**src/rtl/dmem_dump_reader.sv**
```systemverilog
// Sweeps DMem after a run and streams each word to a valid/ready sink; first word valid 3 cycles after Start.
// Backpressure: issue stops once 2 words are buffered or in flight, so the 2-entry FIFO never overflows.
module dmem_dump_reader #(
   parameter int unsigned N_WORDS   = 32,
   parameter logic [31:0] BASE_ADDR = 32'h0000_0000,
   parameter logic [31:0] ADDR_STEP = 32'd4,
   parameter int unsigned IDX_W     = 5
) (
   input  logic             Clk,
   input  logic             Rst,
   input  logic             Start,
   output logic             Busy,
   output logic             Done,
   output logic             MemRead,
   output logic [31:0]      Address,
   input  logic [31:0]      ReadData,
   output logic             DumpValid,
   output logic [31:0]      DumpData,
   output logic [IDX_W-1:0] DumpIndex,
   input  logic             DumpReady
);

   typedef enum logic [1:0] {S_IDLE, S_RUN, S_FINISH} state_t;

   state_t           state_q, state_d;
   logic [31:0]      issue_cnt_q, issue_cnt_d;
   logic [31:0]      pop_cnt_q, pop_cnt_d;
   logic             inflight_q, inflight_d;
   logic [IDX_W-1:0] inflight_idx_q, inflight_idx_d;
   logic [31:0]      addr_q, addr_d;
   logic [31:0]      fifo_dat_q [2];
   logic [31:0]      fifo_dat_d [2];
   logic [IDX_W-1:0] fifo_idx_q [2];
   logic [IDX_W-1:0] fifo_idx_d [2];
   logic             rd_ptr_q, rd_ptr_d;
   logic             wr_ptr_q, wr_ptr_d;
   logic [1:0]       cnt_q, cnt_d;

   logic             issue;
   logic             push;
   logic             pop;
   logic [2:0]       occ;
   logic [31:0]      issue_addr;

   always_comb begin
      state_d        = state_q;
      issue_cnt_d    = issue_cnt_q;
      pop_cnt_d      = pop_cnt_q;
      inflight_d     = 1'b0;
      inflight_idx_d = inflight_idx_q;
      fifo_dat_d     = fifo_dat_q;
      fifo_idx_d     = fifo_idx_q;
      rd_ptr_d       = rd_ptr_q;
      wr_ptr_d       = wr_ptr_q;
      cnt_d          = cnt_q;

      DumpValid  = (cnt_q != 2'd0);
      DumpData   = fifo_dat_q[rd_ptr_q];
      DumpIndex  = fifo_idx_q[rd_ptr_q];
      pop        = DumpValid & DumpReady;
      push       = inflight_q;
      Busy       = (state_q == S_RUN);
      Done       = (state_q == S_FINISH);

      // Occupancy after this cycle's pop; issuing keeps buffered + in-flight at most 2.
      occ        = {1'b0, cnt_q} + {2'b00, inflight_q} - {2'b00, pop};
      issue_addr = BASE_ADDR + issue_cnt_q * ADDR_STEP;
      issue      = (state_q == S_RUN) && (issue_cnt_q < N_WORDS) && (occ < 3'd2);
      MemRead    = issue;
      Address    = issue ? issue_addr : addr_q;
      addr_d     = Address;

      if (issue) begin
         issue_cnt_d    = issue_cnt_q + 32'd1;
         inflight_d     = 1'b1;
         inflight_idx_d = issue_cnt_q[IDX_W-1:0];
      end

      if (push) begin
         fifo_dat_d[wr_ptr_q] = ReadData;
         fifo_idx_d[wr_ptr_q] = inflight_idx_q;
         wr_ptr_d             = ~wr_ptr_q;
      end
      if (pop) begin
         rd_ptr_d  = ~rd_ptr_q;
         pop_cnt_d = pop_cnt_q + 32'd1;
      end
      cnt_d = cnt_q + {1'b0, push} - {1'b0, pop};

      case (state_q)
         S_IDLE: begin
            if (Start) begin
               state_d     = S_RUN;
               issue_cnt_d = 32'd0;
               pop_cnt_d   = 32'd0;
            end
         end
         S_RUN: begin
            if (pop && (pop_cnt_q == N_WORDS - 1)) begin
               state_d = S_FINISH;
            end
         end
         S_FINISH: state_d = S_IDLE;
         default:  state_d = S_IDLE;
      endcase
   end

   always_ff @(posedge Clk) begin
      if (!Rst) begin
         state_q        <= S_IDLE;
         issue_cnt_q    <= 32'd0;
         pop_cnt_q      <= 32'd0;
         inflight_q     <= 1'b0;
         inflight_idx_q <= '0;
         addr_q         <= 32'd0;
         fifo_dat_q     <= '{default: '0};
         fifo_idx_q     <= '{default: '0};
         rd_ptr_q       <= 1'b0;
         wr_ptr_q       <= 1'b0;
         cnt_q          <= 2'd0;
      end else begin
         state_q        <= state_d;
         issue_cnt_q    <= issue_cnt_d;
         pop_cnt_q      <= pop_cnt_d;
         inflight_q     <= inflight_d;
         inflight_idx_q <= inflight_idx_d;
         addr_q         <= addr_d;
         fifo_dat_q     <= fifo_dat_d;
         fifo_idx_q     <= fifo_idx_d;
         rd_ptr_q       <= rd_ptr_d;
         wr_ptr_q       <= wr_ptr_d;
         cnt_q          <= cnt_d;
      end
   end

endmodule

```
**config.mk**
```make
export PLATFORM = ihp-sg13g2
export DESIGN_NAME = dmem_dump_reader
export DESIGN_NICKNAME = d
export VERILOG_FILES = /design/src/rtl/dmem_dump_reader.sv
export SDC_FILE = /design/constraint.sdc
export NUM_CORES = 1
export LEC_CHECK = 0
export BUFFER_PORTS_ARGS = -buffer_cell sg13g2_buf_1
export CELL_PAD_IN_SITES_DETAIL_PLACEMENT = 0
export CELL_PAD_IN_SITES_GLOBAL_PLACEMENT = 1
export CORE_ASPECT_RATIO = 0.8
export CORE_MARGIN = 30
export CORE_UTILIZATION = 47
export DETAILED_ROUTE_END_ITERATION = 8
export PLACE_DENSITY = 0.9
export SLEW_MARGIN = 10
export SYNTH_ARGS = -nofsm -noshare
export SYNTH_HDL_FRONTEND = slang
export SYNTH_SLANG_ARGS = --single-unit
```
**constraint.sdc**
```tcl
create_clock -name Clk -period 1.51 [get_ports Clk]
set_input_delay 0.151 -clock Clk [delete_from_list [all_inputs] [get_ports Clk]]
set_output_delay 0.151 -clock Clk [all_outputs]
set_load 0.02 [all_outputs]
```
Word-level counts from Yosys, hierarchy flattened
Index checks and enable logic that the tools add are counted.
{ "classes": {"n_addsub": 6, "magnitude_cmp": 5, "eq_ne": 5, "n_mux": 23, "bitwise": 5, "n_reduce_logical": 7} }
{ "op_table": {"columns": ["cell", "n"], "rows": [
  ["32-bit 2-to-1 mux", 11],
  ["32-bit by 1-bit adder with 32-bit output (second input constant)", 2],
  ["64-bit bitwise mux", 1],
  ["32-bit demux with 1-bit select", 1],
  ["32-bit by 5-bit == test with 1-bit output (second input constant)", 1],
  ["32-bit by 6-bit < comparator with 1-bit output (second input constant)", 1],
  ["5-bit 2-to-1 mux", 4],
  ["10-bit bitwise mux", 1],
  ["5-bit demux with 1-bit select", 1],
  ["2-bit greater-or-equal comparator (second input constant)", 2],
  ["1-bit logical AND", 4],
  ["2-bit 2-to-1 mux", 2],
  ["1-bit inverter with 2-bit output", 2],
  ["2-bit case mux with 2 select lines", 1],
  ["2-bit by 1-bit adder with 3-bit output", 1],
  ["3-bit by 2-bit < comparator with 1-bit output (second input constant)", 1],
  ["3-bit by 1-bit subtractor with 3-bit output", 1],
  ["2-bit by 1-bit adder with 2-bit output", 1],
  ["2-bit by 1-bit == test with 1-bit output (second input constant)", 1],
  ["2-bit == test (second input constant)", 1],
  ["2-bit logical NOT", 1],
  ["2-bit by 1-bit < comparator with 1-bit output (second input constant)", 1],
  ["2-bit by 1-bit != test with 1-bit output (second input constant)", 1],
  ["2-bit != test (second input constant)", 1],
  ["6 further kinds", 7]
]} }
{ "totals": {"regBits": 182, "in_bits": 36, "elab_cells": 64} }

Longest topological paths before layout
Gate-level depths: netlist of run 1.
{ "depth": {"depth_word": 8, "mapped_depth": 8, "depth_no_buf": 5} }

Worst setup path before layout of run 1
Ideal clock, no wire load.
{ "synth_timing": {"path_kind": "register -> output", "start": "register state_q[0]", "end": "output Address[5]", "arrival_ns": 1.152, "required_ns": 1.359, "slack_ns": 0.207, "stages_incl_launch_ff": 8, "path_buffers": 3, "cell_sequence": "dfrbpq_1 > nor2b_1 > and4_1 > buf_1 > nand2_1 > buf_2 > buf_2 > mux2_1"} }
{ "synth_between": {"elab_chain_cells": 4} }
{ "synth_rtl": {"columns": ["item", "line_no", "text"], "rows": [
  ["start: declaration", "25", "state_t state_q, state_d;"],
  ["start signal: assignment", "122", "state_q <= state_d;"],
  ["2-bit by 1-bit == test with 1-bit output", null, null],
  ["via Busy", "12", "output logic Busy,"],
  ["1-bit logical AND (2 in a row)", "68", "issue = (state_q == S_RUN) && (issue_cnt_q < N_WORDS) && (occ < 3'd2);"],
  ["32-bit 2-to-1 mux", "70", "Address = issue ? issue_addr : addr_q;"],
  ["end: declaration", "15", "output logic [31:0] Address,"]
]} }
The timed path passes the listed nets, and every way through them passes these cells.

Worst setup path in the final report of run 1
{ "layout_timing": {"start": "register issue_cnt_q[27]", "end": "output Address[3]"} }
{ "layout_between": {"elab_chain_cells": 4} }
{ "layout_rtl": {"columns": ["item", "line_no", "text"], "rows": [
  ["start: declaration", "26", "logic [31:0] issue_cnt_q, issue_cnt_d;"],
  ["start signal: assignment", "123", "issue_cnt_q <= issue_cnt_d;"],
  ["32-bit by 6-bit < comparator with 1-bit output", "68", null],
  ["1-bit logical AND (2 in a row)", "68", null],
  ["32-bit 2-to-1 mux", "70", null]
]} }
No other way between the ends.

==> metrics, run 1 <==
Clock transition at path regs 0.03 ns; hold worst-path end fifo_dat_q[25]$_SDFFE_PN0P_; synth cell count leaders dfrbpq_1 (182), and2_1 (129), mux2_1 (83); wire per inst 23.8 µm; number of well taps 0; FILL cells 1544; status finished with violations; CP arrival 1.49 ns; fmax 609 MHz; critical path class flop to output port; Tightest Pin Transition 0.306 ns; Pwr Density 587 mW/mm²; CTS H-tree lvls 5; DRC viols 0; vias in the first global route 6728; Metal4 Track Usage GR 0; CP top delay family simple AND/OR/NAND/NOR gates; Crit Path Max Fanout 7; kind of start point of the critical path flop; final worst path period share 1.09; r2r setup slk 0.10 ns; Max Clock Skew 0.00559 ns; area leader, netlist dfrbpq_1; dominant cells by area after synthesis dfrbpq_1 (59%), mux2_1 (9.9%), and2_1 (7.7%), nand3_1 (3.3%), nand2_1 (3.2%); row cnt 42; area delta synth->final 32.9%; FF/Latch Area 0.00892 mm²; DRT Pass-1 Iters 4; Leak Pwr 868 nW; Die X 261 µm; slowest CP cell nand4_1; Largest stage delay, worst path 0.19 ns; diode count 0; gpl congestion 0.535; crit path buf inv count 2; Synth top area share 0.587; Initial Util 0.477; port buffer count 108; Die Y 221 µm; synth unique cells 29; Via density 5.24; initial antenna violation count 0; R2R cell count 7; GRT overflow 0; Worst-Skew Late Latency 0.37 ns; I/O pin count 109; Tmin final 1.64 ns; largest net degree at the start of global routing 17; crit end category output port; area of the multi-input gates 0.00586 mm²; Ys Warns 1; maxcap violations 0; sequential cell area fraction in the yosys report 0.587; share of cells above drive strength 1 0.111; Max Root-Sink Buffers 3; Mapped Area 0.0152 mm²; Final WS setup -0.133 ns; Crit Reg-Reg Startpoint issue_cnt_q[27]$_SDFF_PN0_; Max rail drop VDD 7.40 mV; syn avg cell area 19.3 µm²; antenna viol nets, final 0; Layout Nets 1234; min-delay src ReadData[25]; Yosys reg bits 182; most used routing layer Metal2; grt Metal2 use 0.155; Fin Hold WS 0.0111 ns; Required @ worst endpoint 1.36 ns; Metal3 GRT Util 0.110; total wire length 28600 µm; Finished Cell Area 0.0202 mm²; Rel. slew slack 0.878; GR Util All Layers 0.0651; R2R Path End issue_cnt_q[2]$_SDFF_PN0_; Placement Cell Area 0.0175 mm²; Starting DRT DRC Count 248; hold depth 3; Final Hold Viols 0; Main synth FF type dfrbpq_1; total CTS buffers 49; CTS sink count 182; RSZ-0062 raised after global routing true; Slew Limit Fails 0; failing checks max-fanout violations, negative setup slack; Pwr Total 11.9 mW; Final Setup Violations 33; HP Class primary input to flop; DP HPWL 21400 µm; pins over their fanout limit 1; detailed-route via count 6321; global-route wire length before repair 44100 µm; most numerous cell in the Yosys netlist dfrbpq_1; root buf cell buf_8; critical-path cell list nor4_2, nand4_1, nor3_2, nand2_2, buf_8, mux2_1, buf_2; TritonCTS clock tree done; Cells after Synth 789; Die ar. 0.0576 mm²; Placeable Area 0.0319 mm²
[layout by cell type (no fill, tap or decap), types with 16 or more instances in the layout]
cell,count
inv_1,18
nor2_1,35
o21ai_1,26
a21oi_1,44
nand2_1,66
nand4_1,17
mux2_1,83
buf_1,149
dfrbpq_1,178
nand3_1,55
dlygate4sd3_1,28
buf_8,58
and2_1,128
buf_2,30
buf_16,17
tiehi,182
xor2_1,16
[state kept, by name, indices dropped and copies added, names as in the netlist]
register / flops
issue_cnt_q: 32
fifo_dat_q: 64
pop_cnt_q: 32
wr_ptr_q: 1
rd_ptr_q: 1
state_q: 2
inflight_q: 1
addr_q: 32
cnt_q: 2
inflight_idx_q: 5
fifo_idx_q: 10
[report_power, final]
group	internal, mW	total (mW)	switching, mW
Sequential	6.60	6.62	0.0210
Combinational	0.246	0.541	0.295
Clock	3.16	4.70	1.54
Total	10.0	11.9	1.85
[logic make-up after synthesis]
family,share of synthesized area
DFF,0.587
buffers and inverters,0.0327
and+or+nand+nor,0.212
other,0.000478
xor gates and xnor gates,0.0229
muxes,0.0991
AOI/OAI and AO/OA,0.0462
[layer usage]
layer / share of wire / wire length [µm] / vias up
Metal3: 0.46 / 13000 / 68
Metal5: 0.00094 / 27 / -
Metal1: - / - / 3466
Metal4: 0.012 / 331 / 2
Metal2: 0.53 / 15200 / 2785
[worst register-to-register path: stages, from the launching register on]
cell and delay (ns):
dfrbpq_1 0.18, nor4_2 0.14, nand4_1 0.19, nor3_2 0.13
buf_1 0.18, buf_1 0.16, nand4_1 0.15, mux2_1 0.16
[cell type report]
type / count / area share
inverter: 8 / 0.00216
tie: 182 / 0.0654
clock inverter: 10 / 0.00270
sequential: 182 / 0.442
multi-input combinational: 539 / 0.290
clock buffer: 49 / 0.0745
timing repair buffer: 236 / 0.123
[through the flow]
step	instances	util	setup WS [ns]	TNS, ns
6_report	1206	0.634	-0.133	-3.73
5_1_grt	1206	0.634	-0.245	-7.31
4_1_cts	1197	0.621	-0.157	-4.55
3_5_place_dp	1106	0.551	0.0273	0
3_3_place_gp	1106	0.551	0.0624	0
2_1_floorplan	970	-	0.207	0
[how the worst max path moves through the flow]
stage / startpoint / endpoint / depth (start not counted)
after detailed placement: issue_cnt_q[15]$_SDFF_PN0_ / addr_q[13]$_SDFF_PN0_ / 7
after CTS: issue_cnt_q[21]$_SDFF_PN0_ / Address[20] / 8
final: issue_cnt_q[27]$_SDFF_PN0_ / Address[3] / 7
after global placement: DumpReady / Address[29] / 9
after floorplan: state_q[0]$_SDFFE_PN0P_ / Address[5] / 7
after global routing: issue_cnt_q[30]$_SDFF_PN0_ / Address[3] / 7
[repair_timing]
action	CTS	global route
setup buffers	5	9
endpoints found under the setup margin	33	75
gates resized for setup	53	34
hold buffers	28	0
pin swaps	8	7
hold endpoints to repair	28	0
(Power assumes the default switching activity.)
==> inputs of run 2 (changes only) <==
--- a/config.mk
+++ b/config.mk
@@ -9,10 +9,10 @@
 export CELL_PAD_IN_SITES_DETAIL_PLACEMENT = 0
 export CELL_PAD_IN_SITES_GLOBAL_PLACEMENT = 1
 export CORE_ASPECT_RATIO = 0.8
-export CORE_MARGIN = 30
-export CORE_UTILIZATION = 47
+export CORE_MARGIN = 25
+export CORE_UTILIZATION = 51
 export DETAILED_ROUTE_END_ITERATION = 8
-export PLACE_DENSITY = 0.9
+export PLACE_DENSITY = 0.95
 export SLEW_MARGIN = 10
 export SYNTH_ARGS = -nofsm -noshare
 export SYNTH_HDL_FRONTEND = slang
==> constraint.sdc (replaced) <==
create_clock -name Clk -period 2.1 [get_ports Clk]
set_input_delay 0.21 -clock Clk [delete_from_list [all_inputs] [get_ports Clk]]
set_output_delay 0.21 -clock Clk [all_outputs]
set_load 0.02 [all_outputs]
==> metrics, run 2 (synthesized netlist as in run 1, its figures left out) <==
status finished with violations; failing checks max-fanout violations; total CTS buffers 49; Slew Limit Fails 0; hold depth 3; crit end category output port; Largest register FFs 64; setup TNS 0 ns; R2R Path End addr_q[25]$_SDFF_PN0_; final worst path period share 0.912; largest net degree at the start of global routing 17; DP HPWL 20400 µm; slowest CP cell nor4_1; Worst-Skew Late Latency 0.37 ns; global-route wire length before repair 42500 µm; clock share of power 0.399; min-delay src ReadData[28]; most used cell, CP buf_1; DRC viols 0; Pwr Density 446 mW/mm²; total wire length 26800 µm; CP arrival 1.71 ns; Tmin final 1.92 ns; diode count 0; Initial Util 0.522; Required @ worst endpoint 1.89 ns; Tightest Pin Transition 0.470 ns; P_int 7.13 mW; Max rail drop VDD 12.5 mV; detailed-route via count 6133; Die Y 204 µm; hold worst-path end fifo_dat_q[28]$_SDFFE_PN0P_; CTS H-tree lvls 5; antenna viol nets, final 0; Metal2 WL 14300 µm; Fin Hold WS 0.0340 ns; Max Clock Skew 0.00697 ns; DRT Pass-1 Iters 4; Final Hold Viols 0; RSZ-0062 raised after global routing false; critical path class flop to output port; Die X 243 µm; fmax 522 MHz; Sw Pwr 1.31 mW; kind of start point of the critical path flop; I/O pin count 109; Reg with most FFs fifo_dat_q; row cnt 40; WL Metal4 318 µm; Die ar. 0.0497 mm²; TritonCTS clock tree done; Largest stage delay, worst path 0.41 ns; Clock transition at path regs 0.03 ns; GRT overflow 0; Crit Path Max Fanout 2; CTS sink count 182; Layout Nets 1177; critical-path cell list nor4_2, nand4_1, buf_1, nor4_1, buf_1; Rel. slew slack 0.813; initial antenna violation count 0; HP Class primary input to flop; combinational share of power 0.037; sequential power share 0.564; gpl congestion 0.546; Starting DRT DRC Count 264; maxcap violations 0; post-layout util 0.651; Max Root-Sink Buffers 3; Via density 5.34; crit path buf inv count 2; share of cells above drive strength 1 0.0557; area delta synth->final 24.6%; number of well taps 0; Sw Share 0.155; wire per inst 23.3 µm; CTS Hold Bufs 0; CP top delay family simple AND/OR/NAND/NOR gates; R2R cell count 9; wire length on Metal3 12100 µm; vias in the first global route 6493; root buf cell buf_8; commonest cells after routing, fill and taps aside dfrbpq_1 (182), tiehi (182), buf_1 (177); Leak Pwr 747 nW; Pwr Total 8.44 mW; Placeable Area 0.0291 mm²; Final Setup Violations 0; pins over their fanout limit 1; r2r setup slk 0.32 ns; port buffer count 108; Crit Reg-Reg Startpoint issue_cnt_q[20]$_SDFF_PN0_; GR Util All Layers 0.0719
run 2: cell type report:
class / count / area (µm²)
clock buffer: 49 / 1500
clock inverter: 10 / 54.4
fill: 1408 / 10200
inverter: 8 / 43.5
multi-input combinational: 539 / 5790
sequential: 182 / 8920
tie: 182 / 1320
timing repair buffer: 179 / 1310
run 2: worst max-delay path by stage:
stage | slack (ns) | start | endpoint | cells past startpoint
3_3_place_gp | 0.31 | issue_cnt_q[21]$_SDFF_PN0_ | Address[15] | 8
6_report | 0.18 | issue_cnt_q[20]$_SDFF_PN0_ | MemRead | 5
5_1_grt | 0.001 | issue_cnt_q[21]$_SDFF_PN0_ | MemRead | 5
4_1_cts | 0.07 | issue_cnt_q[21]$_SDFF_PN0_ | Address[29] | 8
2_1_floorplan | 0.74 | state_q[0]$_SDFFE_PN0P_ | Address[5] | 7
3_5_place_dp | 0.24 | issue_cnt_q[21]$_SDFF_PN0_ | Address[25] | 8
run 2: repair_timing:
item	CTS	global route
resized for setup	1	2
pin swaps	1	1
endpoints found under the setup margin	32	24
setup buffers	1	1
endpoints found under the hold margin	0	0
run 2: worst reg2reg max path, delay by kind of cell, from the launching register on:
kind	cells	stage delay, ns
buffers and inverters	4	0.64
and+or+nand+nor	4	0.61
AOI/OAI and AO/OA	1	0.24
DFF	1	0.19
run 2: metrics by stage:
| step | worst slack [ns] | std cells | instance area, µm² |
|---|---|---|---|
| after floorplan | 0.738 | 970 | 16500 |
| after global placement | 0.309 | 1088 | 17300 |
| after detailed placement | 0.235 | 1088 | 17300 |
| after CTS | 0.0719 | 1148 | 18900 |
| after global routing | 0.00135 | 1149 | 18900 |
| final | 0.184 | 1149 | 18900 |
run 2: per-layer routing:
metal	GRT usage	vias up	share of wire
Metal2	0.173	2701	0.54
Metal5	0	-	0.00082
Metal3	0.119	74	0.45
Metal1	-	3352	-
Metal4	0.000610	6	0.012
run 2: power groups by stage:
stage | clock network (mW) | registers (mW) | logic [mW]
after floorplan | 0 | 4.79 | 0.222
after global placement | 0 | 4.80 | 0.307
after detailed placement | 0 | 4.80 | 0.310
after CTS | 3.40 | 4.76 | 0.314
after global routing | 3.55 | 4.76 | 0.354
final | 3.37 | 4.76 | 0.316
==> inputs of run 3 (changes only) <==
--- a/config.mk
+++ b/config.mk
@@ -5,14 +5,15 @@
 export SDC_FILE = /design/constraint.sdc
 export NUM_CORES = 1
 export LEC_CHECK = 0
-export BUFFER_PORTS_ARGS = -buffer_cell sg13g2_buf_1
+export BUFFER_PORTS_ARGS = -buffer_cell sg13g2_buf_2
+export CAP_MARGIN = 30
 export CELL_PAD_IN_SITES_DETAIL_PLACEMENT = 0
 export CELL_PAD_IN_SITES_GLOBAL_PLACEMENT = 1
 export CORE_ASPECT_RATIO = 0.8
 export CORE_MARGIN = 25
-export CORE_UTILIZATION = 51
+export CORE_UTILIZATION = 47
 export DETAILED_ROUTE_END_ITERATION = 8
-export PLACE_DENSITY = 0.95
+export PLACE_DENSITY = 0.9
 export SLEW_MARGIN = 10
 export SYNTH_ARGS = -nofsm -noshare
 export SYNTH_HDL_FRONTEND = slang
==> constraint.sdc (replaced) <==
create_clock -name Clk -period 2.2 [get_ports Clk]
set_input_delay 0.22 -clock Clk [delete_from_list [all_inputs] [get_ports Clk]]
set_output_delay 0.22 -clock Clk [all_outputs]
set_load 0.02 [all_outputs]
==> metrics, run 3 (synthesized netlist as in run 1, its figures left out) <==
most used cell, CP buf_2; commonest cells after routing, fill and taps aside dfrbpq_1 (182), tiehi (182), and2_1 (129); pins over their fanout limit 1; CP top delay family simple AND/OR/NAND/NOR gates; Final Non-Filler Cells 1150; clock share of power 0.397; antenna viol nets, final 0; Sw Pwr 1.24 mW; kind of start point of the critical path flop; Initial Util 0.478; crit end category output port; RSZ-0062 raised after global routing false; Tmin final 1.98 ns; crit path from cnt_q[0]$_SDFF_PN0_; root buf cell buf_8; maxcap violations 0; Final WS setup 0.222 ns; Sw Share 0.153; critical-path cell list nor2b_1, o21ai_1, and4_2, nand2_1, buf_2, buf_1, and2_1, buf_2; crit path buf inv count 3; initial antenna violation count 0; Crit Path Max Fanout 8; total wire length 27000 µm; Placement Cell Area 0.0175 mm²; Die ar. 0.0529 mm²; Slew Limit Fails 0; Max Root-Sink Buffers 3; port buffer count 108; global-route wire length before repair 42100 µm; P_int 6.82 mW; detailed-route via count 6031; Die X 251 µm; Max Clock Skew 0.0148 ns; HP Class primary input to flop; fmax 506 MHz; slowest CP cell and4_2; Placeable Area 0.0318 mm²; Max rail drop VDD 6.72 mV; placed cell count 1084; DRT Pass-1 Iters 4; Leak Pwr 904 nW; Pwr Total 8.06 mW; Clock transition at path regs 0.03 ns; wire per inst 23.5 µm; Via density 5.24; final worst path period share 0.899; diode count 0; Final Setup Violations 0; status finished with violations; CTS sink count 182; Layout Nets 1178; critical path class flop to output port; Final Hold Viols 0; I/O pin count 109; Reg with most FFs fifo_dat_q; gpl congestion 0.550; CTS H-tree lvls 5; TritonCTS clock tree done; Rel. slew slack 0.844; total CTS buffers 49; post-layout util 0.603; number of well taps 0; Die Y 211 µm; R2R cell count 6; Setup WS pre-CTS 0.384 ns; share of cells above drive strength 1 0.151; Fin Hold WS 0.0429 ns; Required @ worst endpoint 1.98 ns; failing checks max-fanout violations; Largest stage delay, worst path 0.27 ns; Starting DRT DRC Count 242; Pwr Density 421 mW/mm²; Finished Cell Area 0.0192 mm²; Worst-Skew Late Latency 0.38 ns; Crit Reg-Reg Startpoint pop_cnt_q[9]$_SDFF_PN0_; sequential power share 0.564; GR Util All Layers 0.0677; DP HPWL 20600 µm; area delta synth->final 26.1%; Critical Path Sink Address[16]; WP depth 8; largest net degree at the start of global routing 17; Largest register FFs 64; r2r setup slk 0.51 ns; row cnt 42; DRC viols 0; GRT overflow 0; vias in the first global route 6502; combinational share of power 0.039; R2R Path End pop_cnt_q[21]$_SDFF_PN0_; setup TNS 0 ns; CP arrival 1.76 ns; Tightest Pin Transition 0.392 ns
-- run 3: what timing repair did --
action                                 4_1_cts  5_1_grt
gates cloned                                 0        0
hold buffers                                 0        1
pin swaps                                    0        2
setup endpoints to repair                   16       31
setup buffers                                0        6
gates resized for setup                      1        3
endpoints found under the hold margin        0        2
-- run 3: how the worst min path moves through the flow --
stage / start / end / slack, ns / depth (start not counted)
final: ReadData[17] / fifo_dat_q[17]$_SDFFE_PN0P_ / 0.04 / 3
after global routing: ReadData[31] / fifo_dat_q[31]$_SDFFE_PN0P_ / 0.02 / 3
after CTS: Rst / inflight_q$_SDFF_PN0_ / 0.01 / 2
after detailed placement: addr_q[28]$_SDFF_PN0_ / addr_q[28]$_SDFF_PN0_ / 0.26 / 1
after global placement: issue_cnt_q[30]$_SDFF_PN0_ / issue_cnt_q[30]$_SDFF_PN0_ / 0.26 / 1
after floorplan: addr_q[0]$_SDFF_PN0_ / addr_q[0]$_SDFF_PN0_ / 0.25 / 1
-- run 3: power by group through the flow --
stage / clock network (mW) / registers, mW / logic [mW]
6_report: 3.20 / 4.54 / 0.313
5_1_grt: 3.39 / 4.54 / 0.349
3_3_place_gp: 0 / 4.58 / 0.305
2_1_floorplan: 0 / 4.58 / 0.212
4_1_cts: 3.24 / 4.54 / 0.310
3_5_place_dp: 0 / 4.58 / 0.307
-- run 3: tightest hold or removal path, cell delays in order --
cell and delay, ns:
buf_2 0.06, nand3_1 0.04, a21oi_1 0.05
-- run 3: area by class of cell --
cell class / instances / area (µm²)
Inverter: 8 / 43.5
Tie cell: 182 / 1320
Multi-Input combinational cell: 539 / 5800
Fill cell: 1621 / 12600
Clock inverter: 10 / 54.4
Clock buffer: 49 / 1500
Timing Repair Buffer: 180 / 1520
Sequential cell: 182 / 8920
-- run 3: routing by layer --
metal / up-vias / global-route usage / wire length [µm]
Metal3: 64 / 0.112 / 12200
Metal2: 2614 / 0.163 / 14500
Metal5: - / 0 / 32
Metal1: 3351 / - / -
Metal4: 2 / 0 / 256
